[config.mk]
export PLATFORM = asap7
export DESIGN_NAME = tick_scheduler_flat
export DESIGN_NICKNAME = d
export VERILOG_FILES = /design/src/rtl/tick_sched_pkg.sv /design/src/rtl/tick_scheduler_if.sv /design/src/rtl/tick_channel.sv /design/src/rtl/tick_scheduler.sv /design/src/flat_wrapper.sv
export SDC_FILE = /design/constraint.sdc
export NUM_CORES = 1
export LEC_CHECK = 0
export ABC_AREA = 0
export BUFFER_PORTS_ARGS = -buffer_cell BUFx2_ASAP7_75t_R
export CORE_ASPECT_RATIO = 1.4
export CORE_MARGIN = 1
export CORE_UTILIZATION = 41
export CORNER = BC
export CTS_BUF_LIST = BUFx4_ASAP7_75t_R
export CTS_CLUSTER_DIAMETER = 25
export CTS_CLUSTER_SIZE = 20
export DETAILED_ROUTE_END_ITERATION = 10
export GPL_ROUTABILITY_DRIVEN = 0
export SYNTH_ARGS = -nofsm -noshare
export SYNTH_HDL_FRONTEND = slang
export SYNTH_SLANG_ARGS = --single-unit
export TNS_END_PERCENT = 20
[constraint.sdc]
# times in ps, capacitances in fF
create_clock -name clk -period 410 [get_ports clk]
set_clock_uncertainty 5 [all_clocks]
set_input_delay 82 -clock clk [delete_from_list [all_inputs] [get_ports clk]]
set_output_delay 82 -clock clk [all_outputs]
set_load 0.5 [all_outputs]
[src/rtl/tick_sched_pkg.sv]
// Shared types and widths for the tick scheduler slice.
// Holds the config FSM encoding, channel-index width and default counter width.
package tick_sched_pkg;

    typedef enum logic {
        IDLE = 1'b0,
        PEND = 1'b1
    } cfg_state_t;

    localparam int CH_W      = 4;
    localparam int CNT_W_DEF = 26;

endpackage

[src/rtl/tick_scheduler_if.sv]
// Divisor configuration port: valid/ready request plus error pulse back to the requester.
// The master drives the request fields; the slave (scheduler) returns ready and err.
interface tick_scheduler_if
    import tick_sched_pkg::*;
#(
    parameter int CNT_W = CNT_W_DEF
);
    logic             cfg_valid;
    logic             cfg_ready;
    logic [CH_W-1:0]  cfg_ch;
    logic [CNT_W-1:0] cfg_div;
    logic             cfg_err;

    modport master (output cfg_valid, cfg_ch, cfg_div, input cfg_ready, cfg_err);
    modport slave  (input cfg_valid, cfg_ch, cfg_div, output cfg_ready, cfg_err);
endinterface

[src/rtl/tick_channel.sv]
// One tick channel: divisor register, wrap counter, registered tick and optional square wave.
// Latency: tick one cycle after the wrap edge; load restarts the count from 0. No backpressure.
// TICK_SCHED_SQUARE_EN builds the sq toggle flop; otherwise sq is tied low.
module tick_channel
    import tick_sched_pkg::*;
#(
    parameter int          CNT_W       = CNT_W_DEF,
    parameter int unsigned DEFAULT_DIV = 50_000_000
) (
    input  logic             clk,
    input  logic             rst_n,
    input  logic             run,
    input  logic             load,
    input  logic [CNT_W-1:0] load_div,
    output logic             wrap,
    output logic             div_zero,
    output logic             tick,
    output logic             sq
);
    logic [CNT_W-1:0] cnt;
    logic [CNT_W-1:0] div;

    assign div_zero = (div == '0);
    assign wrap     = run && !div_zero && (cnt == div - CNT_W'(1));

    always_ff @(posedge clk) begin
        if (!rst_n) begin
            cnt  <= '0;
            div  <= CNT_W'(DEFAULT_DIV);
            tick <= 1'b0;
        end else begin
            // The old period's tick is still emitted when a load lands on a wrap.
            tick <= wrap;
            if (load) begin
                div <= load_div;
                cnt <= '0;
            end else if (run && !div_zero) begin
                cnt <= wrap ? '0 : cnt + CNT_W'(1);
            end
        end
    end

`ifdef TICK_SCHED_SQUARE_EN
    always_ff @(posedge clk) begin
        if (!rst_n) begin
            sq <= 1'b0;
        end else if (wrap) begin
            sq <= ~sq;
        end
    end
`else
    assign sq = 1'b0;
`endif

endmodule

[src/rtl/tick_scheduler.sv]
// Per-channel clock-enable tick generator with runtime divisors applied at the channel's next wrap.
// Latency: ticks registered; config accepted in one cycle, applied within D_old cycles.
// Backpressure: cfg_ready low while a request is pending. Macro TICK_SCHED_SQUARE_EN enables sq.
module tick_scheduler
    import tick_sched_pkg::*;
#(
    parameter int          N_CH        = 4,
    parameter int          CNT_W       = CNT_W_DEF,
    parameter int unsigned DEFAULT_DIV = 50_000_000
) (
    input  logic            clk,
    input  logic            rst_n,
    input  logic            run,
    tick_scheduler_if.slave cfg,
    output logic [N_CH-1:0] tick,
    output logic [N_CH-1:0] sq
);
    cfg_state_t       state, state_nxt;
    logic [CH_W-1:0]  pend_ch;
    logic [CNT_W-1:0] pend_div;
    logic             err_q;
    logic             cfg_ready_c;
    logic [N_CH-1:0]  wrap, div_zero, load;
    logic             ch_ok, tgt_wrap, tgt_zero, apply;

    assign ch_ok = ({1'b0, cfg.cfg_ch} < (CH_W+1)'(N_CH));

    always_comb begin
        tgt_wrap = 1'b0;
        tgt_zero = 1'b0;
        for (int i = 0; i < N_CH; i++) begin
            if (pend_ch == CH_W'(i)) begin
                tgt_wrap = wrap[i];
                tgt_zero = div_zero[i];
            end
        end
    end

    // A stopped or disabled target never wraps, so it takes the new divisor at once.
    assign apply = (state == PEND) && (tgt_wrap || tgt_zero || !run);

    always_ff @(posedge clk) begin
        if (!rst_n) begin
            state <= IDLE;
        end else begin
            state <= state_nxt;
        end
    end

    always_comb begin
        state_nxt = state;
        case (state)
            IDLE:    if (cfg.cfg_valid && ch_ok) state_nxt = PEND;
            PEND:    if (apply)                  state_nxt = IDLE;
            default: state_nxt = IDLE;
        endcase
    end

    always_comb begin
        cfg_ready_c = (state == IDLE);
        load        = '0;
        for (int i = 0; i < N_CH; i++) begin
            load[i] = apply && (pend_ch == CH_W'(i));
        end
    end

    always_ff @(posedge clk) begin
        if (!rst_n) begin
            pend_ch  <= '0;
            pend_div <= '0;
            err_q    <= 1'b0;
        end else begin
            err_q <= cfg_ready_c && cfg.cfg_valid && !ch_ok;
            if (cfg_ready_c && cfg.cfg_valid && ch_ok) begin
                pend_ch  <= cfg.cfg_ch;
                pend_div <= cfg.cfg_div;
            end
        end
    end

    assign cfg.cfg_ready = cfg_ready_c;
    assign cfg.cfg_err   = err_q;

    for (genvar g = 0; g < N_CH; g++) begin : g_ch
        tick_channel #(
            .CNT_W      (CNT_W),
            .DEFAULT_DIV(DEFAULT_DIV)
        ) u_ch (
            .clk     (clk),
            .rst_n   (rst_n),
            .run     (run),
            .load    (load[g]),
            .load_div(pend_div),
            .wrap    (wrap[g]),
            .div_zero(div_zero[g]),
            .tick    (tick[g]),
            .sq      (sq[g])
        );
    end

endmodule

[src/flat_wrapper.sv]
// flat-port wrapper written by rule: the top's interface ports become plain ports
module tick_scheduler_flat import tick_sched_pkg::*;
#(
    parameter int          N_CH        = 4,
    parameter int          CNT_W       = CNT_W_DEF,
    parameter int unsigned DEFAULT_DIV = 50_000_000
)
  (clk, rst_n, run, tick, sq, cfg_cfg_valid, cfg_cfg_ch, cfg_cfg_div, cfg_cfg_ready, cfg_cfg_err);
  tick_scheduler_if #(.CNT_W(CNT_W)) cfg_i ();
  input  logic clk;
  input  logic rst_n;
  input  logic run;
  output logic [N_CH-1:0] tick;
  output logic [N_CH-1:0] sq;
  input wire logic [$bits(cfg_i.cfg_valid)-1:0] cfg_cfg_valid;
  input wire logic [$bits(cfg_i.cfg_ch)-1:0] cfg_cfg_ch;
  input wire logic [$bits(cfg_i.cfg_div)-1:0] cfg_cfg_div;
  output wire logic [$bits(cfg_i.cfg_ready)-1:0] cfg_cfg_ready;
  output wire logic [$bits(cfg_i.cfg_err)-1:0] cfg_cfg_err;
  assign cfg_i.cfg_valid = cfg_cfg_valid;
  assign cfg_i.cfg_ch = cfg_cfg_ch;
  assign cfg_i.cfg_div = cfg_cfg_div;
  assign cfg_cfg_ready = cfg_i.cfg_ready;
  assign cfg_cfg_err = cfg_i.cfg_err;
  tick_scheduler #(.N_CH(N_CH), .CNT_W(CNT_W), .DEFAULT_DIV(DEFAULT_DIV)) u_core (.clk(clk), .rst_n(rst_n), .run(run), .cfg(cfg_i), .tick(tick), .sq(sq));
endmodule
[asap7_excerpts/config.mk]
# From asap7/config.mk (excerpt)
# A value set with ?= is a default, which the design's own settings replace.
export DONT_USE_CELLS          = *x1p*_ASAP7* *xp*_ASAP7*
export DONT_USE_CELLS          += SDF* ICG*
export MIN_ROUTING_LAYER       ?= M2
export MIN_CLK_ROUTING_LAYER   ?= M4
export MAX_ROUTING_LAYER       ?= M7
[asap7_excerpts/tech.lef]
# From asap7/lef/asap7_tech_1x_201209.lef (excerpt)
LAYER M2
  TYPE ROUTING ;
  DIRECTION HORIZONTAL ;
  WIDTH 0.018 ;
  PITCH 0.045 0.036 ;
END M2
LAYER M3
  TYPE ROUTING ;
  DIRECTION VERTICAL ;
  PITCH 0.036 ;
  WIDTH 0.018 ;
END M3
LAYER M4
  TYPE ROUTING ;
  DIRECTION HORIZONTAL ;
  PITCH 0.048 ;
  WIDTH 0.024 ;
END M4
LAYER M5
  TYPE ROUTING ;
  DIRECTION VERTICAL ;
  PITCH 0.048 ;
  WIDTH 0.024 ;
END M5
LAYER M6
  TYPE ROUTING ;
  DIRECTION HORIZONTAL ;
  PITCH 0.064 ;
  WIDTH 0.032 ;
END M6
LAYER M7
  TYPE ROUTING ;
  DIRECTION VERTICAL ;
  PITCH 0.064 ;
  WIDTH 0.032 ;
  TYPE ROUTING ;
  DIRECTION VERTICAL ;
END M7
# From asap7/lef/asap7sc7p5t_28_R_1x_220121a.lef (excerpt)
SITE asap7sc7p5t
  CLASS CORE ;
  SIZE 0.054 BY 0.270 ;
END asap7sc7p5t
[asap7_excerpts/setRC.tcl]
# From asap7/setRC.tcl (excerpt)
# Resistance in kohm and capacitance in fF, per um of wire. Final timing uses extracted values instead.
set_layer_rc -layer M2 -resistance 4.62311E-02 -capacitance 1.84542E-01
set_layer_rc -layer M3 -resistance 3.63251E-02 -capacitance 1.53955E-01
set_layer_rc -layer M4 -resistance 2.03083E-02 -capacitance 1.89434E-01
set_layer_rc -layer M5 -resistance 1.93005E-02 -capacitance 1.71593E-01
set_layer_rc -layer M6 -resistance 1.18619E-02 -capacitance 1.76146E-01
set_layer_rc -layer M7 -resistance 1.25311E-02 -capacitance 1.47030E-01
set_wire_rc -signal -resistance 3.23151E-02 -capacitance 1.73323E-01
set_wire_rc -clock -resistance 5.13971E-02 -capacitance 1.44549E-01
[asap7_excerpts/cells.lib]
/* An excerpt, not the whole library; the values are those that the flow read. Cells: for some kinds
   of gate, the type with the most instances after synthesis of run 1. It also covers part of the
   worst setup path after layout of run 1. Some of that path's arcs have their delay table, with
   only the index points near the path's slews and loads. Where several tables fit an arc's edges,
   the slowest sets its delay; tables that set no delay on this path are left out. Units and nominal
   conditions, the same in each file, are given once. Everything else is left out. */
/* asap7/lib/NLDM/asap7sc7p5t_INVBUF_RVT_FF_nldm_220122.lib.gz */
library (asap7sc7p5t_INVBUF_RVT_FF_nldm_211120) {
  delay_model : table_lookup;
  capacitive_load_unit (1,ff);
  leakage_power_unit : "1pW";
  time_unit : "1ps";
  voltage_unit : "1V";
  nom_temperature : 0;
  nom_voltage : 0.77;
  operating_conditions (PVT_0P77V_0C) {
    process : 1;
    temperature : 0;
    voltage : 0.77;
  }
  lu_table_template (delay_template_7x7_x1) {
    variable_1 : input_net_transition;
    variable_2 : total_output_net_capacitance;
  }
  cell (BUFx6f_ASAP7_75t_R) {
    area : 0.1458;
    pin (Y) {
      direction : output;
      function : "A";
      max_capacitance : 184.32;
      timing () {
        related_pin : "A";
        timing_sense : positive_unate;
        timing_type : combinational;
        cell_fall (delay_template_7x7_x1) {
          index_1 ("10, 20");
          index_2 ("23.04, 46.08, 92.16");
          values ( \
            "22.5971, 31.841, 50.0699", \
            "25.6444, 34.9128, 53.1437" \
          );
        }
      }
    }
    pin (A) {
      direction : input;
      capacitance : 1.33316;
      rise_capacitance : 1.33316;
      fall_capacitance : 1.32962;
    }
  }
  cell (INVx1_ASAP7_75t_R) {
    area : 0.04374;
    leakage_power () {
      value : 32.6162;
    }
    pin (Y) {
      direction : output;
      function : "!A";
      max_capacitance : 46.08;
    }
    pin (A) {
      direction : input;
      capacitance : 0.683716;
      rise_capacitance : 0.683678;
      fall_capacitance : 0.683716;
    }
  }
}
/* asap7/lib/NLDM/asap7sc7p5t_OA_RVT_FF_nldm_211120.lib.gz */
library (asap7sc7p5t_OA_RVT_FF_nldm_211120) {
  lu_table_template (delay_template_7x7_x1) {
    variable_1 : input_net_transition;
    variable_2 : total_output_net_capacitance;
  }
  cell (OA211x2_ASAP7_75t_R) {
    area : 0.11664;
    leakage_power () {
      value : 109.87;
    }
    pin (Y) {
      direction : output;
      function : "(A1 * B * C) + (A2 * B * C)";
      max_capacitance : 92.16;
    }
    pin (A1) {
      direction : input;
      capacitance : 0.541166;
      rise_capacitance : 0.536639;
      fall_capacitance : 0.541166;
    }
    pin (A2) {
      direction : input;
      capacitance : 0.570419;
      rise_capacitance : 0.570067;
      fall_capacitance : 0.570419;
    }
    pin (B) {
      direction : input;
      capacitance : 0.437017;
      rise_capacitance : 0.437017;
      fall_capacitance : 0.430291;
    }
    pin (C) {
      direction : input;
      capacitance : 0.447261;
      rise_capacitance : 0.447261;
      fall_capacitance : 0.439142;
    }
  }
  cell (OAI21x1_ASAP7_75t_R) {
    area : 0.11664;
    pin (Y) {
      direction : output;
      function : "(!A1 * !A2) + (!B)";
      max_capacitance : 46.08;
      timing () {
        related_pin : "A2";
        timing_sense : negative_unate;
        timing_type : combinational;
        cell_rise (delay_template_7x7_x1) {
          index_1 ("10, 20");
          index_2 ("1.44, 2.88");
          values ( \
            "10.7015, 14.4116", \
            "12.7978, 16.8088" \
          );
        }
      }
    }
    pin (A1) {
      direction : input;
      capacitance : 1.23921;
      rise_capacitance : 1.23921;
      fall_capacitance : 1.22492;
    }
    pin (A2) {
      direction : input;
      capacitance : 1.07892;
      rise_capacitance : 1.07761;
      fall_capacitance : 1.07892;
    }
    pin (B) {
      direction : input;
      capacitance : 1.37889;
      rise_capacitance : 1.37827;
      fall_capacitance : 1.37889;
    }
  }
}
/* asap7/lib/NLDM/asap7sc7p5t_SIMPLE_RVT_FF_nldm_211120.lib.gz */
library (asap7sc7p5t_SIMPLE_RVT_FF_nldm_250407) {
  lu_table_template (delay_template_7x7) {
    variable_1 : input_net_transition;
    variable_2 : total_output_net_capacitance;
  }
  cell (AND3x1_ASAP7_75t_R) {
    area : 0.08748;
    cell_leakage_power : 64.4823;
    leakage_power () {
      value : 64.4823;
    }
    pin (Y) {
      direction : output;
      function : "(A * B * C)";
      max_capacitance : 46.08;
    }
    pin (A) {
      direction : input;
      capacitance : 0.653322;
      rise_capacitance : 0.652422;
      fall_capacitance : 0.653322;
    }
    pin (B) {
      direction : input;
      capacitance : 0.612447;
      rise_capacitance : 0.612447;
      fall_capacitance : 0.601276;
    }
    pin (C) {
      direction : input;
      capacitance : 0.645417;
      rise_capacitance : 0.645417;
      fall_capacitance : 0.633478;
    }
  }
  cell (AND5x1_ASAP7_75t_R) {
    area : 0.11664;
    pin (Y) {
      direction : output;
      function : "(A * B * C * D * E)";
      max_capacitance : 368.64;
      timing () {
        related_pin : "E";
        timing_sense : positive_unate;
        timing_type : combinational;
        cell_rise (delay_template_7x7) {
          index_1 ("40, 80");
          index_2 ("5.76, 11.52");
          values ( \
            "46.409, 62.3741", \
            "48.3382, 64.4848" \
          );
        }
      }
    }
    pin (A) {
      direction : input;
      capacitance : 0.565781;
      rise_capacitance : 0.563914;
      fall_capacitance : 0.565781;
    }
    pin (B) {
      direction : input;
      capacitance : 0.521039;
      rise_capacitance : 0.521039;
      fall_capacitance : 0.510908;
    }
    pin (C) {
      direction : input;
      capacitance : 0.519626;
      rise_capacitance : 0.519626;
      fall_capacitance : 0.508592;
    }
    pin (D) {
      direction : input;
      capacitance : 0.519304;
      rise_capacitance : 0.519304;
      fall_capacitance : 0.507665;
    }
    pin (E) {
      direction : input;
      capacitance : 0.560405;
      rise_capacitance : 0.560405;
      fall_capacitance : 0.547897;
    }
  }
  cell (NAND2x1_ASAP7_75t_R) {
    area : 0.08748;
    cell_leakage_power : 73.0228;
    leakage_power () {
      value : 73.0228;
    }
    pin (Y) {
      direction : output;
      function : "(!A) + (!B)";
      max_capacitance : 46.08;
    }
    pin (A) {
      direction : input;
      capacitance : 1.07898;
      rise_capacitance : 1.07898;
      fall_capacitance : 1.04531;
    }
    pin (B) {
      direction : input;
      capacitance : 1.08055;
      rise_capacitance : 1.07894;
      fall_capacitance : 1.08055;
    }
  }
  cell (NOR2x1_ASAP7_75t_R) {
    area : 0.08748;
    pin (Y) {
      direction : output;
      function : "(!A * !B)";
      max_capacitance : 46.08;
      timing () {
        related_pin : "A";
        timing_sense : negative_unate;
        timing_type : combinational;
        cell_rise (delay_template_7x7) {
          index_1 ("10, 20, 40");
          index_2 ("1.44, 2.88, 5.76");
          values ( \
            "10.0696, 13.8263, 21.2394", \
            "12.0373, 16.2116, 23.694", \
            "14.7139, 19.708, 28.227" \
          );
        }
      }
    }
    pin (A) {
      direction : input;
      capacitance : 1.08944;
      rise_capacitance : 1.05275;
      fall_capacitance : 1.08944;
    }
    pin (B) {
      direction : input;
      capacitance : 1.10419;
      rise_capacitance : 1.10419;
      fall_capacitance : 1.10223;
    }
  }
  cell (OR3x1_ASAP7_75t_R) {
    area : 0.08748;
    pin (Y) {
      direction : output;
      function : "(A) + (B) + (C)";
      max_capacitance : 46.08;
      timing () {
        related_pin : "C";
        timing_sense : positive_unate;
        timing_type : combinational;
        cell_fall (delay_template_7x7) {
          index_1 ("20, 40");
          index_2 ("0.72, 1.44");
          values ( \
            "22.3352, 24.8895", \
            "24.8863, 27.5249" \
          );
        }
      }
    }
    pin (A) {
      direction : input;
      capacitance : 0.653695;
      rise_capacitance : 0.653695;
      fall_capacitance : 0.652467;
    }
    pin (B) {
      direction : input;
      capacitance : 0.613187;
      rise_capacitance : 0.60146;
      fall_capacitance : 0.613187;
    }
    pin (C) {
      direction : input;
      capacitance : 0.646268;
      rise_capacitance : 0.633163;
      fall_capacitance : 0.646268;
    }
  }
  cell (XNOR2x2_ASAP7_75t_R) {
    area : 0.16038;
    pin (Y) {
      direction : output;
      function : "(A * B) + (!A * !B)";
      max_capacitance : 92.16;
      timing () {
        related_pin : "B";
        timing_sense : negative_unate;
        timing_type : combinational;
        when : "!A";
        cell_fall (delay_template_7x7) {
          index_1 ("10, 20, 40");
          index_2 ("1.44, 2.88");
          values ( \
            "25.7601, 28.3497", \
            "27.6704, 30.2613", \
            "30.3133, 32.8804" \
          );
        }
      }
    }
    pin (A) {
      direction : input;
      capacitance : 1.08224;
      rise_capacitance : 1.07583;
      fall_capacitance : 1.08224;
    }
    pin (B) {
      direction : input;
      capacitance : 1.01434;
      rise_capacitance : 1.01434;
      fall_capacitance : 0.918217;
    }
  }
}
/* asap7/lib/NLDM/asap7sc7p5t_SEQ_RVT_FF_nldm_220123.lib */
library (asap7sc7p5t_SEQ_RVT_FF_nldm_220123) {
  lu_table_template (delay_template_7x7) {
    variable_1 : input_net_transition;
    variable_2 : total_output_net_capacitance;
  }
  cell (DFFHQNx1_ASAP7_75t_R) {
    area : 0.2916;
    leakage_power () {
      value : 150.698;
    }
    pin (QN) {
      direction : output;
      function : "IQN";
      max_capacitance : 46.08;
      timing () {
        related_pin : "CLK";
        timing_sense : non_unate;
        timing_type : rising_edge;
        cell_rise (delay_template_7x7) {
          index_1 ("20, 40");
          index_2 ("2.88, 5.76");
          values ( \
            "46.6707, 55.7888", \
            "50.3807, 59.4977" \
          );
        }
      }
    }
    pin (CLK) {
      direction : input;
      capacitance : 0.52201;
      rise_capacitance : 0.517449;
      fall_capacitance : 0.52201;
    }
    pin (D) {
      direction : input;
      capacitance : 0.62135;
      rise_capacitance : 0.62135;
      fall_capacitance : 0.619256;
    }
    ff (IQN,IQNN) {
      clocked_on : "CLK";
      next_state : "!D";
    }
  }
}
# The excerpt's cells in the synthesized netlist of run 1
synth_cell_usage:
  columns: ["cell_type", "n", "area_um2"]
  rows:
  - ["DFFHQNx1", 244, 71.150]
  - ["AND3x1", 133, 11.635]
  - ["OA211x2", 130, 15.163]
  - ["NAND2x1", 125, 10.935]
  - ["INVx1", 112, 4.899]
  - ["XNOR2x2", 111, 17.802]
  - ["OR3x1", 101, 8.835]
  - ["OAI21x1", 53, 6.182]
  - ["AND5x1", 38, 4.432]
  - ["NOR2x1", 17, 1.487]
  - ["BUFx6f", 1, 0.146]
  - ["types not in the excerpt (26)", 486, 52.911]
  - ["total", 1551, 205.578]

# Cell delays on the worst setup path of the routed design of run 1
# Extracted parasitics: loads include the wires, and delays are computed at the effective capacitance, not at the whole load.
layout_launch:
  path_kind: "register to register"
  launch_clk_at_ps: 72.5
layout_arcs:
  columns: ["cell_type", "arc", "edges", "wire_delay_in_ps", "in_slew_ps", "fanout", "load_cap_fF", "cell_delay_ps"]
  rows:
  - ["DFFHQNx1", "CLK to QN", "rise to rise", 0.0, 27.7, 5, 4.27, 52.4]
  - ["AND4x2", "C to Y", "rise to rise", 0.2, 34.7, 6, 4.93, 37.0]
  - ["AND5x1", "C to Y", "rise to rise", 0.5, 23.7, 6, 5.45, 43.9]
  - ["AND5x1", "E to Y", "rise to rise", 0.3, 40.7, 1, 1.21, 33.8]
  - ["XNOR2x2", "B to Y", "rise to fall", 0.1, 15.4, 1, 0.79, 25.6]
  - ["OR5x1", "C to Y", "fall to fall", 0.1, 6.8, 3, 3.12, 38.9]
  - ["OR3x1", "C to Y", "fall to fall", 0.5, 24.5, 1, 1.30, 24.9]
  - ["OAI21x1", "A2 to Y", "fall to rise", 0.1, 11.7, 1, 1.50, 11.2]
  - ["AOI21x1", "B to Y", "rise to fall", 0.2, 18.4, 2, 2.81, 13.0]
  - ["BUFx6f", "A to Y", "fall to fall", 0.2, 19.0, 26, 23.15, 21.4]
  - ["NOR2x1", "A to Y", "fall to rise", 8.8, 37.0, 2, 1.98, 16.1]
  - ["BUFx6f", "A to Y", "rise to rise", 0.1, 34.5, 25, 25.87, 26.8]
  - ["OA211x2", "A2 to Y", "rise to rise", 5.3, 36.1, 1, 0.75, 24.9]
layout_path_end:
  arrival_ps: 458.8
  required_ps: 470.1
  slack_ps: 11.3

==> results of run 1 <==
-- sequential cells by signal (all words and copies together) (netlist names) --
name	count
u_core.g_ch.u_ch.div	104
u_core.g_ch.u_ch.cnt	104
u_core.state	1
u_core.cfg.cfg_err	1
u_core.pend_ch	4
u_core.pend_div	26
u_core.g_ch.u_ch.tick	4
-- cells in the final DEF (no fill, tap or decap), types with 53 or more instances in the layout --
| cell | count |
|---|---|
| OA211x2_ASAP7_75t_R | 132 |
| BUFx3_ASAP7_75t_R | 66 |
| AOI21x1_ASAP7_75t_R | 54 |
| NAND2x1_ASAP7_75t_R | 125 |
| AND3x1_ASAP7_75t_R | 133 |
| AND2x2_ASAP7_75t_R | 68 |
| DFFHQNx1_ASAP7_75t_R | 243 |
| OR3x1_ASAP7_75t_R | 101 |
| XOR2x2_ASAP7_75t_R | 62 |
| OAI21x1_ASAP7_75t_R | 53 |
| INVx1_ASAP7_75t_R | 112 |
| XNOR2x2_ASAP7_75t_R | 111 |
-- worst max path at each step --
stage                                from                           to
2_1_floorplan  u_core.g_ch[2].u_ch.div[8]  u_core.g_ch[2].u_ch.div[25]
3_3_place_gp   u_core.g_ch[2].u_ch.div[5]  u_core.g_ch[0].u_ch.cnt[16]
3_5_place_dp   u_core.g_ch[2].u_ch.div[5]  u_core.g_ch[0].u_ch.cnt[16]
4_1_cts        u_core.g_ch[2].u_ch.div[5]  u_core.g_ch[0].u_ch.cnt[16]
5_1_grt        u_core.g_ch[3].u_ch.div[2]   u_core.g_ch[2].u_ch.cnt[4]
6_report       u_core.g_ch[3].u_ch.div[2]  u_core.g_ch[0].u_ch.div[24]
-- logic make-up after synthesis --
logic type / count (synthesis)
xor+xnor: 173
fa+ha+maj: 2
compound gates: 296
flops: 244
other cells: 1
simple gates: 628
buf+inv: 207
-- per-layer routing --
layer / vias to the layer above / part of all wire [%] / GRT usage, % / routed length [um]
M2: 7781 / 37 / 18.7 / 1640
M7: - / 0 / 0 / 0
M3: 515 / 56 / 21.0 / 2530
M1: 5553 / - / - / -
M4: 65 / 4.9 / 1.05 / 221
M6: 0 / 0 / 0 / 0
M5: 0 / 2.3 / 1.83 / 104
-- stage by stage --
step	util [%]	worst slack (ps)	instances	hold slack, ps	area [um^2]
5_1_grt	43.8	0.967	1785	11.5	216
3_5_place_dp	43.3	9.57	1765	42.4	214
3_3_place_gp	43.3	8.94	1765	42.3	214
6_report	43.8	11.3	1785	19.0	216
4_1_cts	43.7	4.93	1783	12.5	216
2_1_floorplan	-	18.8	1554	41.0	206
-- power breakdown --
part,switching (W),leakage [nW],internal [W]
sequential,0.0000139,38.3,0.000908
clock,0.000286,1.48,0.000101
combinational,0.0000830,109,0.0000585
-- area by class of cell --
type	count	area (um^2)	share of cell area [%]
Inverter	112	4.90	2.27
Clock inverter	2	0.292	0.135
Timing Repair Buffer	112	9.64	4.46
Tie cell	4	0.175	0.0809
Multi-Input combinational cell	1101	123	56.8
Sequential cell	244	71.2	32.9
Tap cell	194	5.66	2.62
Clock buffer	16	1.63	0.755
-- critical path: cells and delay by family (launching register included) --
kind | cells | cell delay (ps)
and+or+nand+nor | 6 | 195
DFF | 1 | 52
AOI/OAI and AO/OA | 3 | 49
buffers and inverters | 2 | 48
xor gates and xnor gates | 1 | 26
-- cells in the mapped netlist (6+ instances only) --
master	count	area share (%)
NOR3x1_ASAP7_75t_R	11	0.86
NAND2x1_ASAP7_75t_R	125	5.3
OR2x2_ASAP7_75t_R	32	1.4
XOR2x2_ASAP7_75t_R	62	4.8
AO21x1_ASAP7_75t_R	13	0.55
AOI211x1_ASAP7_75t_R	6	0.51
DFFHQNx1_ASAP7_75t_R	244	35
XNOR2x2_ASAP7_75t_R	111	8.7
OR3x1_ASAP7_75t_R	101	4.3
OR4x1_ASAP7_75t_R	34	1.7
OA211x2_ASAP7_75t_R	130	7.4
NOR2x1_ASAP7_75t_R	17	0.72
INVx1_ASAP7_75t_R	112	2.4
BUFx2_ASAP7_75t_R	85	3.0
AND2x2_ASAP7_75t_R	68	2.9
AND4x1_ASAP7_75t_R	41	2.0
OA21x2_ASAP7_75t_R	26	1.3
BUFx3_ASAP7_75t_R	6	0.26
AND3x1_ASAP7_75t_R	133	5.7
AOI21x1_ASAP7_75t_R	54	3.1
NAND3x1_ASAP7_75t_R	7	0.55
AND5x1_ASAP7_75t_R	38	2.2
OR5x1_ASAP7_75t_R	18	1.0
OAI21x1_ASAP7_75t_R	53	3.0
==> metrics.cfg, run 1 <==
[outcome]
status = completed

[finish]
drive_above_1_share_pct = 36.0
layout.filler_cells = 2534
n_antenna_cell = 0
layout-area-overhead-vs-synth_pct = 5.14
finalNetCount = 1625

[clock_tree]
post_cts_repair_setup_buffers = 0
clk-insertion-delay-late_ps = 74
cts_hold_buffers = 0
tritoncts = built
clk_pin_slew_ps = 28
tritoncts_num_sinks = 244
ctsHtreeMaxLevel = 1
clock-root-buffer = BUFx4_ASAP7_75t_R
cts_made_buffers = 16
clock_path_buffers = 3
postCtsResizedCells = 0

[drt]
drcViolationCount = 0
wl_per_cell_um = 2.52
drt.antenna.violating_nets = 0
vias_per_cell = 7.79
firstDrtPassIters = 4
drt_wl_total_um = 4500
first_iter_violations = 305
vias = 13914

[worst_hold_path]
whs_path_depth = 2
hold_path.startpoint = cfg_cfg_ch[2]
timing.hold.worst.class = primary input to flip-flop
whs_endpoint = u_core.cfg.cfg_err

[setup_path]
r2r_setup_slack_ps = 11
path_max_fanout = 26
logic_depth_of_the_worst_register_to_register_path = 12
critical-path-max-stage-delay_ps = 52
critical_path.slowest_cell = DFFHQNx1_ASAP7_75t_R
setup.worst_path.start_class = flip-flop
setup.worst_path.end_class = flip-flop
worst_r2r_startpoint = u_core.g_ch[3].u_ch.div[2]
crit_arrival_ps = 459
cp_data_required_time_ps = 470
critical_r2r_capture = u_core.g_ch[0].u_ch.div[24]
crit_path_cell_trace = AND4x2 > AND5x1 > AND5x1 > XNOR2x2 > OR5x1 > OR3x1 > OAI21x1 > AOI21x1 > BUFx6f > NOR2x1 > BUFx6f > OA211x2
crit_type = flip-flop to flip-flop

[sta]
hold_viol_final = 0
max_slew_margin_pct = 51.4
period_share_pct = 97.3
layout_min_cycle_time_ps = 399
max_freq_ghz = 2.51
timing.final.setup_violations = 0
rsz0062_at_grt = no
final-max-slew-violation-count = 0
worst-slew-pin-transition_ps = 155
setup-tns-final_ps = 0

[yosys]
synth_seq_area_share_pct = 34.6
synthXorXnorAreaFrac_pct = 13.5
syn_avg_cell_area_um2 = 0.133
synth_compound_gate_area_share_pct = 16.9
netlist_instances = 1551
netlist_area_um2 = 206
postSynthRegisterBits = 244
synthAdderAreaFrac_pct = 0.128
synth-main-ff-cell = DFFHQNx1_ASAP7_75t_R
synth_comb_area_leader = simple AND/OR/NAND/NOR gates
synth.distinct_cells = 37
synthArstFlopShare_pct = 0
basic_gate_share_of_the_synthesized_area_counting_and_or_nand_and_nor_cells_pct = 28.9
yosysWarnings = 1

[grt]
grt_max_degree = 51
first_global_vias = 12897
grt_pass1_wl_um = 6810
grt.overflow.total = 0
groute.usage.overall_pct = 8.91

[floorplanning]
io_pins = 44
fp.dieH_um = 28.5
die-width_um = 20.9
core-area_um2 = 494
initial_core_util_pct = 41.7
placement_rows = 97
fp.dieArea_um2 = 596

[power]
p_total_w = 0.00145
ir_worst_vdd_mv = 2.10
pwr_density_nw_per_um2 = 6710
p_leak_nw = 148

[placed_design]
hpwl_um = 3320
io_buffer_count = 39

[flow_run]
max_cap_violations = 0

No activity file was read; power rests on OpenSTA's default activity.
==> inputs of run 2 (changes only) <==
--- a/config.mk
+++ b/config.mk
@@ -11,11 +11,11 @@
 export CORE_MARGIN = 1
 export CORE_UTILIZATION = 41
 export CORNER = BC
-export CTS_BUF_LIST = BUFx4_ASAP7_75t_R
 export CTS_CLUSTER_DIAMETER = 25
 export CTS_CLUSTER_SIZE = 20
 export DETAILED_ROUTE_END_ITERATION = 10
 export GPL_ROUTABILITY_DRIVEN = 0
+export SLEW_MARGIN = 10
 export SYNTH_ARGS = -nofsm -noshare
 export SYNTH_HDL_FRONTEND = slang
 export SYNTH_SLANG_ARGS = --single-unit
==> metrics.cfg, run 2 (synthesized netlist as in run 1, its figures left out) <==
[clock_tree]
clock-root-buffer = BUFx8_ASAP7_75t_R  ; was BUFx4_ASAP7_75t_R
cts_hold_buffers = 0  ; unchanged
clock_path_buffers = 3  ; unchanged
tritoncts_num_sinks = 244  ; unchanged
tritoncts = built  ; unchanged
ctsHtreeMaxLevel = 1  ; unchanged
clk-insertion-delay-late_ps = 68  ; was 74 ps
clk_pin_slew_ps = 15  ; was 28 ps
cts_made_buffers = 16  ; unchanged

[grt]
first_global_vias = 12892  ; was 12897
grt_pass1_wl_um = 6810  ; about the same
grt.overflow.total = 0  ; unchanged
groute.usage.overall_pct = 8.90  ; was 8.91%
grt_max_degree = 51  ; unchanged

[placed_design]
io_buffer_count = 39  ; unchanged
placed_area_um2 = 214  ; unchanged
preCtsSetupSlack_ps = 9.57  ; unchanged
hpwl_um = 3320  ; unchanged

[power]
ir_worst_vdd_mv = 3.66  ; was 2.10 mV
p_leak_nw = 152  ; was 148 nW
switchingPower_w = 0.000432  ; was 0.000383 W
clockPowerShare_pct = 38.4  ; was 26.7%
p_total_w = 0.00174  ; was 0.00145 W
power_frac_comb_pct = 8.1  ; was 9.8%
pwr-share-seq_pct = 53.4  ; was 63.5%
switching_share_pct = 24.9  ; was 26.4%
pwr_density_nw_per_um2 = 7920  ; was 6710 nW/um^2
power_report.internal_total_w = 0.00131  ; was 0.00107 W

[sta]
fin_ws_ps = 7.85  ; was 11.3 ps
max_freq_ghz = 2.49  ; was 2.51 GHz
hold_viol_final = 0  ; unchanged
max_slew_margin_pct = 50.3  ; was 51.4%
rsz0062_at_grt = no  ; unchanged
layout_min_cycle_time_ps = 402  ; was 399 ps
period_share_pct = 98.1  ; was 97.3%
timing.final.setup_violations = 0  ; unchanged
worst-slew-pin-transition_ps = 159  ; was 155 ps
final-max-slew-violation-count = 0  ; unchanged
setup-tns-final_ps = 0  ; unchanged

[floorplanning]
fp.dieH_um = 28.5  ; unchanged
initial_core_util_pct = 41.7  ; unchanged
placement_rows = 97  ; unchanged
core-area_um2 = 494  ; unchanged
io_pins = 44  ; unchanged
fp.dieArea_um2 = 596  ; unchanged
die-width_um = 20.9  ; unchanged

[drt]
detail_route.wirelength.m2_um = 1650  ; was 1640 um
firstDrtPassIters = 4  ; unchanged
first_iter_violations = 293  ; was 305
drt_wl_total_um = 4500  ; about the same
routed-wl-m4_um = 217  ; was 221 um
vias_per_cell = 7.77  ; was 7.79
vias = 13878  ; was 13914
wl_per_cell_um = 2.52  ; about the same
drt.antenna.violating_nets = 0  ; unchanged
m3RoutedLength_um = 2530  ; about the same
drcViolationCount = 0  ; unchanged

[setup_path]
r2r_setup_slack_ps = 8  ; was 11 ps
path_buf_inv = 1  ; was 2
path_max_fanout = 26  ; unchanged
crit_path_cell_trace = AND4x1 > AND5x1 > AND5x1 > XNOR2x2 > OR5x1 > OR3x1 > OAI21x1 > AOI21x1 > BUFx6f > OA211x2 > AND2x2  ; was AND4x2 > AND5x1 > AND5x1 > XNOR2x2 > OR5x1 > OR3x1 > OAI21x1 > AOI21x1 > BUFx6f > NOR2x1 > BUFx6f > OA211x2
setup.worst_path.start_class = flip-flop  ; unchanged
critical_path.endpoint = u_core.g_ch[2].u_ch.cnt[9]  ; was u_core.g_ch[0].u_ch.div[24]
logic_depth_of_the_worst_register_to_register_path = 11  ; was 12
worst_setup_path_startpoint = u_core.g_ch[3].u_ch.div[10]  ; was u_core.g_ch[3].u_ch.div[2]
crit_arrival_ps = 456  ; was 459 ps
critical-path-max-stage-delay_ps = 50  ; was 52 ps
worst_r2r_startpoint = u_core.g_ch[3].u_ch.div[10]  ; was u_core.g_ch[3].u_ch.div[2]
setup.worst_path.end_class = flip-flop  ; unchanged
timing.critical_path.mode_cell = AND5x1_ASAP7_75t_R
crit_family = simple AND/OR/NAND/NOR gates  ; unchanged
critical_r2r_capture = u_core.g_ch[2].u_ch.cnt[9]  ; was u_core.g_ch[0].u_ch.div[24]
critical_path.slowest_cell = OA211x2_ASAP7_75t_R  ; was DFFHQNx1_ASAP7_75t_R
cp_data_required_time_ps = 464  ; was 470 ps
crit_type = flip-flop to flip-flop  ; unchanged
cp.depth = 11  ; was 12

[finish]
drive_above_1_share_pct = 36.1  ; was 36.0%
n_antenna_cell = 0  ; unchanged
postLayoutCellArea_um2 = 220  ; was 216 um^2
final_cell_mix = DFFHQNx1_ASAP7_75t_R (242), AND3x1_ASAP7_75t_R (133), OA211x2_ASAP7_75t_R (132)  ; was DFFHQNx1_ASAP7_75t_R (243), AND3x1_ASAP7_75t_R (133), OA211x2_ASAP7_75t_R (132)
mostFrequentLayoutCell = DFFHQNx1_ASAP7_75t_R  ; unchanged
finalNetCount = 1625  ; unchanged
top_regs = u_core.g_ch.u_ch.cnt: 104 flops, u_core.g_ch.u_ch.div: 104 flops, u_core.pend_div: 26 flops  ; unchanged
layout-area-overhead-vs-synth_pct = 6.79  ; was 5.14%
layout.filler_cells = 2517  ; was 2534

[worst_hold_path]
timing.hold.worst.class = primary input to flip-flop  ; unchanged

[flow_run]
max_cap_violations = 0  ; unchanged

[outcome]
status = completed  ; unchanged

run 2: repair_timing:
| action | in CTS | in global routing |
|---|---|---|
| endpoints found under the setup margin | 0 | 48 |
| setup buffers | 0 | 0 |
| gates resized for setup | 0 | 4 |
run 2: layout make-up:
type | count | area, um^2 | share of cell area (%)
clock inverter | 2 | 0.598 | 0.272
tap | 194 | 5.66 | 2.58
tie | 4 | 0.175 | 0.0797
timing repair buffer | 112 | 9.64 | 4.39
clock buffer | 16 | 4.69 | 2.14
sequential | 244 | 71.2 | 32.4
inverter | 112 | 4.90 | 2.23
multi-input combinational | 1101 | 123 | 55.9
run 2: how the worst min path moves through the flow:
stage	startpoint	endpoint	slack, ps	cells past startpoint
global placement	u_core.pend_ch[3]	u_core.pend_ch[3]	42	2
CTS	cfg_cfg_ch[2]	u_core.cfg.cfg_err	24	2
finish	cfg_cfg_div[0]	u_core.pend_div[0]	29	2
detailed placement	u_core.pend_ch[2]	u_core.pend_ch[2]	42	2
floorplan	u_core.pend_ch[2]	u_core.pend_ch[2]	41	2
global route	cfg_cfg_ch[2]	u_core.cfg.cfg_err	24	2
run 2: per-layer routing:
| metal | track usage, % | vias to the layer above | part of all wire, % |
|---|---|---|---|
| M1 | - | 5553 | - |
| M7 | 0 | - | 0 |
| M6 | 0 | 0 | 0 |
| M2 | 18.8 | 7777 | 37 |
| M4 | 1.03 | 60 | 4.8 |
| M5 | 1.76 | 0 | 2.3 |
| M3 | 21.0 | 488 | 56 |
run 2: through the flow:
| stage | util (%) | instances | hold slack [ps] |
|---|---|---|---|
| 2_1_floorplan | - | 1554 | 41.0 |
| 3_3_place_gp | 43.3 | 1765 | 42.3 |
| 3_5_place_dp | 43.3 | 1765 | 42.4 |
| 4_1_cts | 44.4 | 1783 | 23.7 |
| 5_1_grt | 44.5 | 1785 | 23.8 |
| 6_report | 44.5 | 1785 | 28.9 |
run 2: power groups by stage:
stage | sequential [W] | combinational [W] | clock [W]
floorplan | 0.000956 | 0.000114 | 0
global placement | 0.000958 | 0.000140 | 0
detailed placement | 0.000958 | 0.000140 | 0
CTS | 0.000930 | 0.000140 | 0.000674
global route | 0.000928 | 0.000148 | 0.000698
finish | 0.000929 | 0.000142 | 0.000668
==> inputs of run 3 (changes only) <==
--- a/config.mk
+++ b/config.mk
@@ -9,7 +9,7 @@
 export BUFFER_PORTS_ARGS = -buffer_cell BUFx2_ASAP7_75t_R
 export CORE_ASPECT_RATIO = 1.4
 export CORE_MARGIN = 1
-export CORE_UTILIZATION = 41
+export CORE_UTILIZATION = 40
 export CORNER = BC
 export CTS_CLUSTER_DIAMETER = 25
 export CTS_CLUSTER_SIZE = 20
==> metrics.cfg, run 3 (synthesized netlist as in run 1, its figures left out) <==
[placed_design]
io_buffer_count = 39  ; unchanged
preCtsSetupSlack_ps = 12.9  ; was 9.57 ps
placed_area_um2 = 216  ; was 214 um^2
hpwl_um = 3410  ; was 3320 um

[setup_path]
setup.worst_path.end_class = flip-flop  ; unchanged
critical_path.slowest_cell = DFFHQNx1_ASAP7_75t_R  ; was OA211x2_ASAP7_75t_R
crit_type = flip-flop to flip-flop  ; unchanged
worst_setup_path_startpoint = u_core.g_ch[2].u_ch.div[5]  ; was u_core.g_ch[3].u_ch.div[10]
crit_path_cell_trace = AND2x2 > AND5x1 > AND4x1 > XNOR2x2 > OR5x1 > OR5x1 > NAND2x1 > AOI21x1 > BUFx6f > OA211x2 > BUFx6f > AND2x2  ; was AND4x1 > AND5x1 > AND5x1 > XNOR2x2 > OR5x1 > OR3x1 > OAI21x1 > AOI21x1 > BUFx6f > OA211x2 > AND2x2
cp_data_required_time_ps = 463  ; was 464 ps
setup.worst_path.start_class = flip-flop  ; unchanged
worst_r2r_startpoint = u_core.g_ch[2].u_ch.div[5]  ; was u_core.g_ch[3].u_ch.div[10]
crit_arrival_ps = 454  ; was 456 ps
path_max_fanout = 32  ; was 26
critical-path-max-stage-delay_ps = 46  ; was 50 ps

[finish]
layout-area-overhead-vs-synth_pct = 7.42  ; was 6.79%
n_antenna_cell = 0  ; unchanged
postLayoutCellArea_um2 = 221  ; was 220 um^2
drive_above_1_share_pct = 36.5  ; was 36.1%
mostFrequentLayoutCell = DFFHQNx1_ASAP7_75t_R  ; unchanged
area.sequential_um2 = 71.2  ; about the same
top_regs = u_core.g_ch.u_ch.cnt: 104 flops, u_core.g_ch.u_ch.div: 104 flops, u_core.pend_div: 26 flops  ; unchanged
final_cell_mix = DFFHQNx1_ASAP7_75t_R (244), AND3x1_ASAP7_75t_R (133), OA211x2_ASAP7_75t_R (130)  ; was DFFHQNx1_ASAP7_75t_R (242), AND3x1_ASAP7_75t_R (133), OA211x2_ASAP7_75t_R (132)
area_taken_by_multi_input_logic_gates_um2 = 122  ; was 123 um^2
layout.filler_cells = 2535  ; was 2517
finalNetCount = 1643  ; was 1625

[sta]
fin_ws_ps = 9.04  ; was 7.85 ps
worst-slew-pin-transition_ps = 150  ; was 159 ps
max_freq_ghz = 2.49  ; about the same
period_share_pct = 97.8  ; was 98.1%
hold_viol_final = 0  ; unchanged
setup-tns-final_ps = 0  ; unchanged
layout_min_cycle_time_ps = 401  ; was 402 ps
max_slew_margin_pct = 53.1  ; was 50.3%
timing.final.setup_violations = 0  ; unchanged
final-max-slew-violation-count = 0  ; unchanged
rsz0062_at_grt = no  ; unchanged

[grt]
first_global_vias = 13207  ; was 12892
grt.overflow.total = 0  ; unchanged
grt_max_degree = 48  ; was 51
groute.usage.overall_pct = 8.72  ; was 8.90%
grt_pass1_wl_um = 6910  ; was 6810 um

[power]
clockPowerShare_pct = 38.6  ; was 38.4%
p_leak_nw = 154  ; was 152 nW
switching_share_pct = 24.2  ; was 24.9%
pwr-share-seq_pct = 53.2  ; was 53.4%
pwr_density_nw_per_um2 = 7900  ; was 7920 nW/um^2
power_report.internal_total_w = 0.00132  ; was 0.00131 W
switchingPower_w = 0.000422  ; was 0.000432 W
power_frac_comb_pct = 8.2  ; was 8.1%
ir_worst_vdd_mv = 3.67  ; was 3.66 mV

[drt]
drcViolationCount = 0  ; unchanged
vias_per_cell = 7.76  ; was 7.77
vias = 14025  ; was 13878
firstDrtPassIters = 5  ; was 4
first_iter_violations = 317  ; was 293
drt.antenna.violating_nets = 0  ; unchanged
wl_per_cell_um = 2.50  ; was 2.52 um
drt_wl_total_um = 4510  ; was 4500 um

[floorplanning]
die-width_um = 21.2  ; was 20.9 um
io_pins = 44  ; unchanged
fp.dieH_um = 28.8  ; was 28.5 um
initial_core_util_pct = 40.2  ; was 41.7%
placement_rows = 99  ; was 97
core-area_um2 = 511  ; was 494 um^2
fp.dieArea_um2 = 610  ; was 596 um^2

[clock_tree]
tritoncts_num_sinks = 244  ; unchanged
ctsHtreeMaxLevel = 1  ; unchanged
cts_hold_buffers = 0  ; unchanged
tritoncts = built  ; unchanged
clock_path_buffers = 3  ; unchanged
clk_pin_slew_ps = 16  ; was 15 ps
post_cts_repair_setup_buffers = 0  ; unchanged
postCtsResizedCells = 0  ; unchanged
clock-root-buffer = BUFx8_ASAP7_75t_R  ; unchanged
clk-insertion-delay-late_ps = 66  ; was 68 ps
cts_made_buffers = 16  ; unchanged

[flow_run]
max_cap_violations = 0  ; unchanged

[worst_hold_path]
hold_path.startpoint = cfg_cfg_ch[3]  ; was cfg_cfg_div[0]
timing.hold.worst.class = primary input to flip-flop  ; unchanged

[outcome]
status = completed  ; unchanged

## run 3: cell types whose count changed in the layout (fill, tap and decap cells not counted), sizes merged
cell / change
BUF: +21
OA211: -2
CKINVDC: -1
## run 3: power by group through the flow
| stage | combinational, W | clock (W) | sequential (W) |
|---|---|---|---|
| final | 0.000143 | 0.000674 | 0.000928 |
| after global routing | 0.000148 | 0.000707 | 0.000928 |
| after CTS | 0.000143 | 0.000681 | 0.000929 |
| after floorplan | 0.000114 | 0 | 0.000956 |
| after detailed placement | 0.000142 | 0 | 0.000957 |
| after global placement | 0.000142 | 0 | 0.000957 |
## run 3: final timing paths
kind / depth (start not counted) / slack [ps] / to
setup / recovery: 12 / 9 / u_core.g_ch[1].u_ch.cnt[4]
hold / removal: 2 / 26 / u_core.cfg.cfg_err
setup reg to reg: 12 / 9 / u_core.g_ch[1].u_ch.cnt[4]
hold reg to reg: 2 / 44 / u_core.pend_ch[3]
## run 3: through the flow
stage / hold slack, ps / total power (W) / util (%) / std cells
floorplan: 41.0 / 0.00107 / - / 1554
global placement: 41.9 / 0.00110 / 42.2 / 1789
detailed placement: 42.4 / 0.00110 / 42.2 / 1789
CTS: 25.3 / 0.00175 / 43.2 / 1807
global route: 23.5 / 0.00178 / 43.2 / 1807
finish: 26.1 / 0.00174 / 43.2 / 1807
## run 3: worst max-delay path, delay by kind of cell, from the launching register on
family          cells  cell delay [ps]
buf+inv             2               42
simple gates        7              210
flops               1               46
xor+xnor            1               25
compound gates      2               43
## run 3: layout make-up
type / count / share of cell area (%)
clock buffers: 17 / 2.27
tie cells: 4 / 0.0792
repair buffers: 132 / 5.13
multi-input cells: 1099 / 55.4
clock inverters: 1 / 0.0990
inverters: 112 / 2.22
flip-flops and latches: 244 / 32.2
well taps: 198 / 2.61
## run 3: per-layer routing
layer	track usage [%]	part of all wire, %	wire, um	up-vias
M1	-	-	-	5583
M2	17.7	36	1630	7921
M3	21.3	57	2590	451
M4	0.847	4.1	185	70
M5	1.75	2.3	103	0
M6	0	0	0	0
M7	0	0	0	-
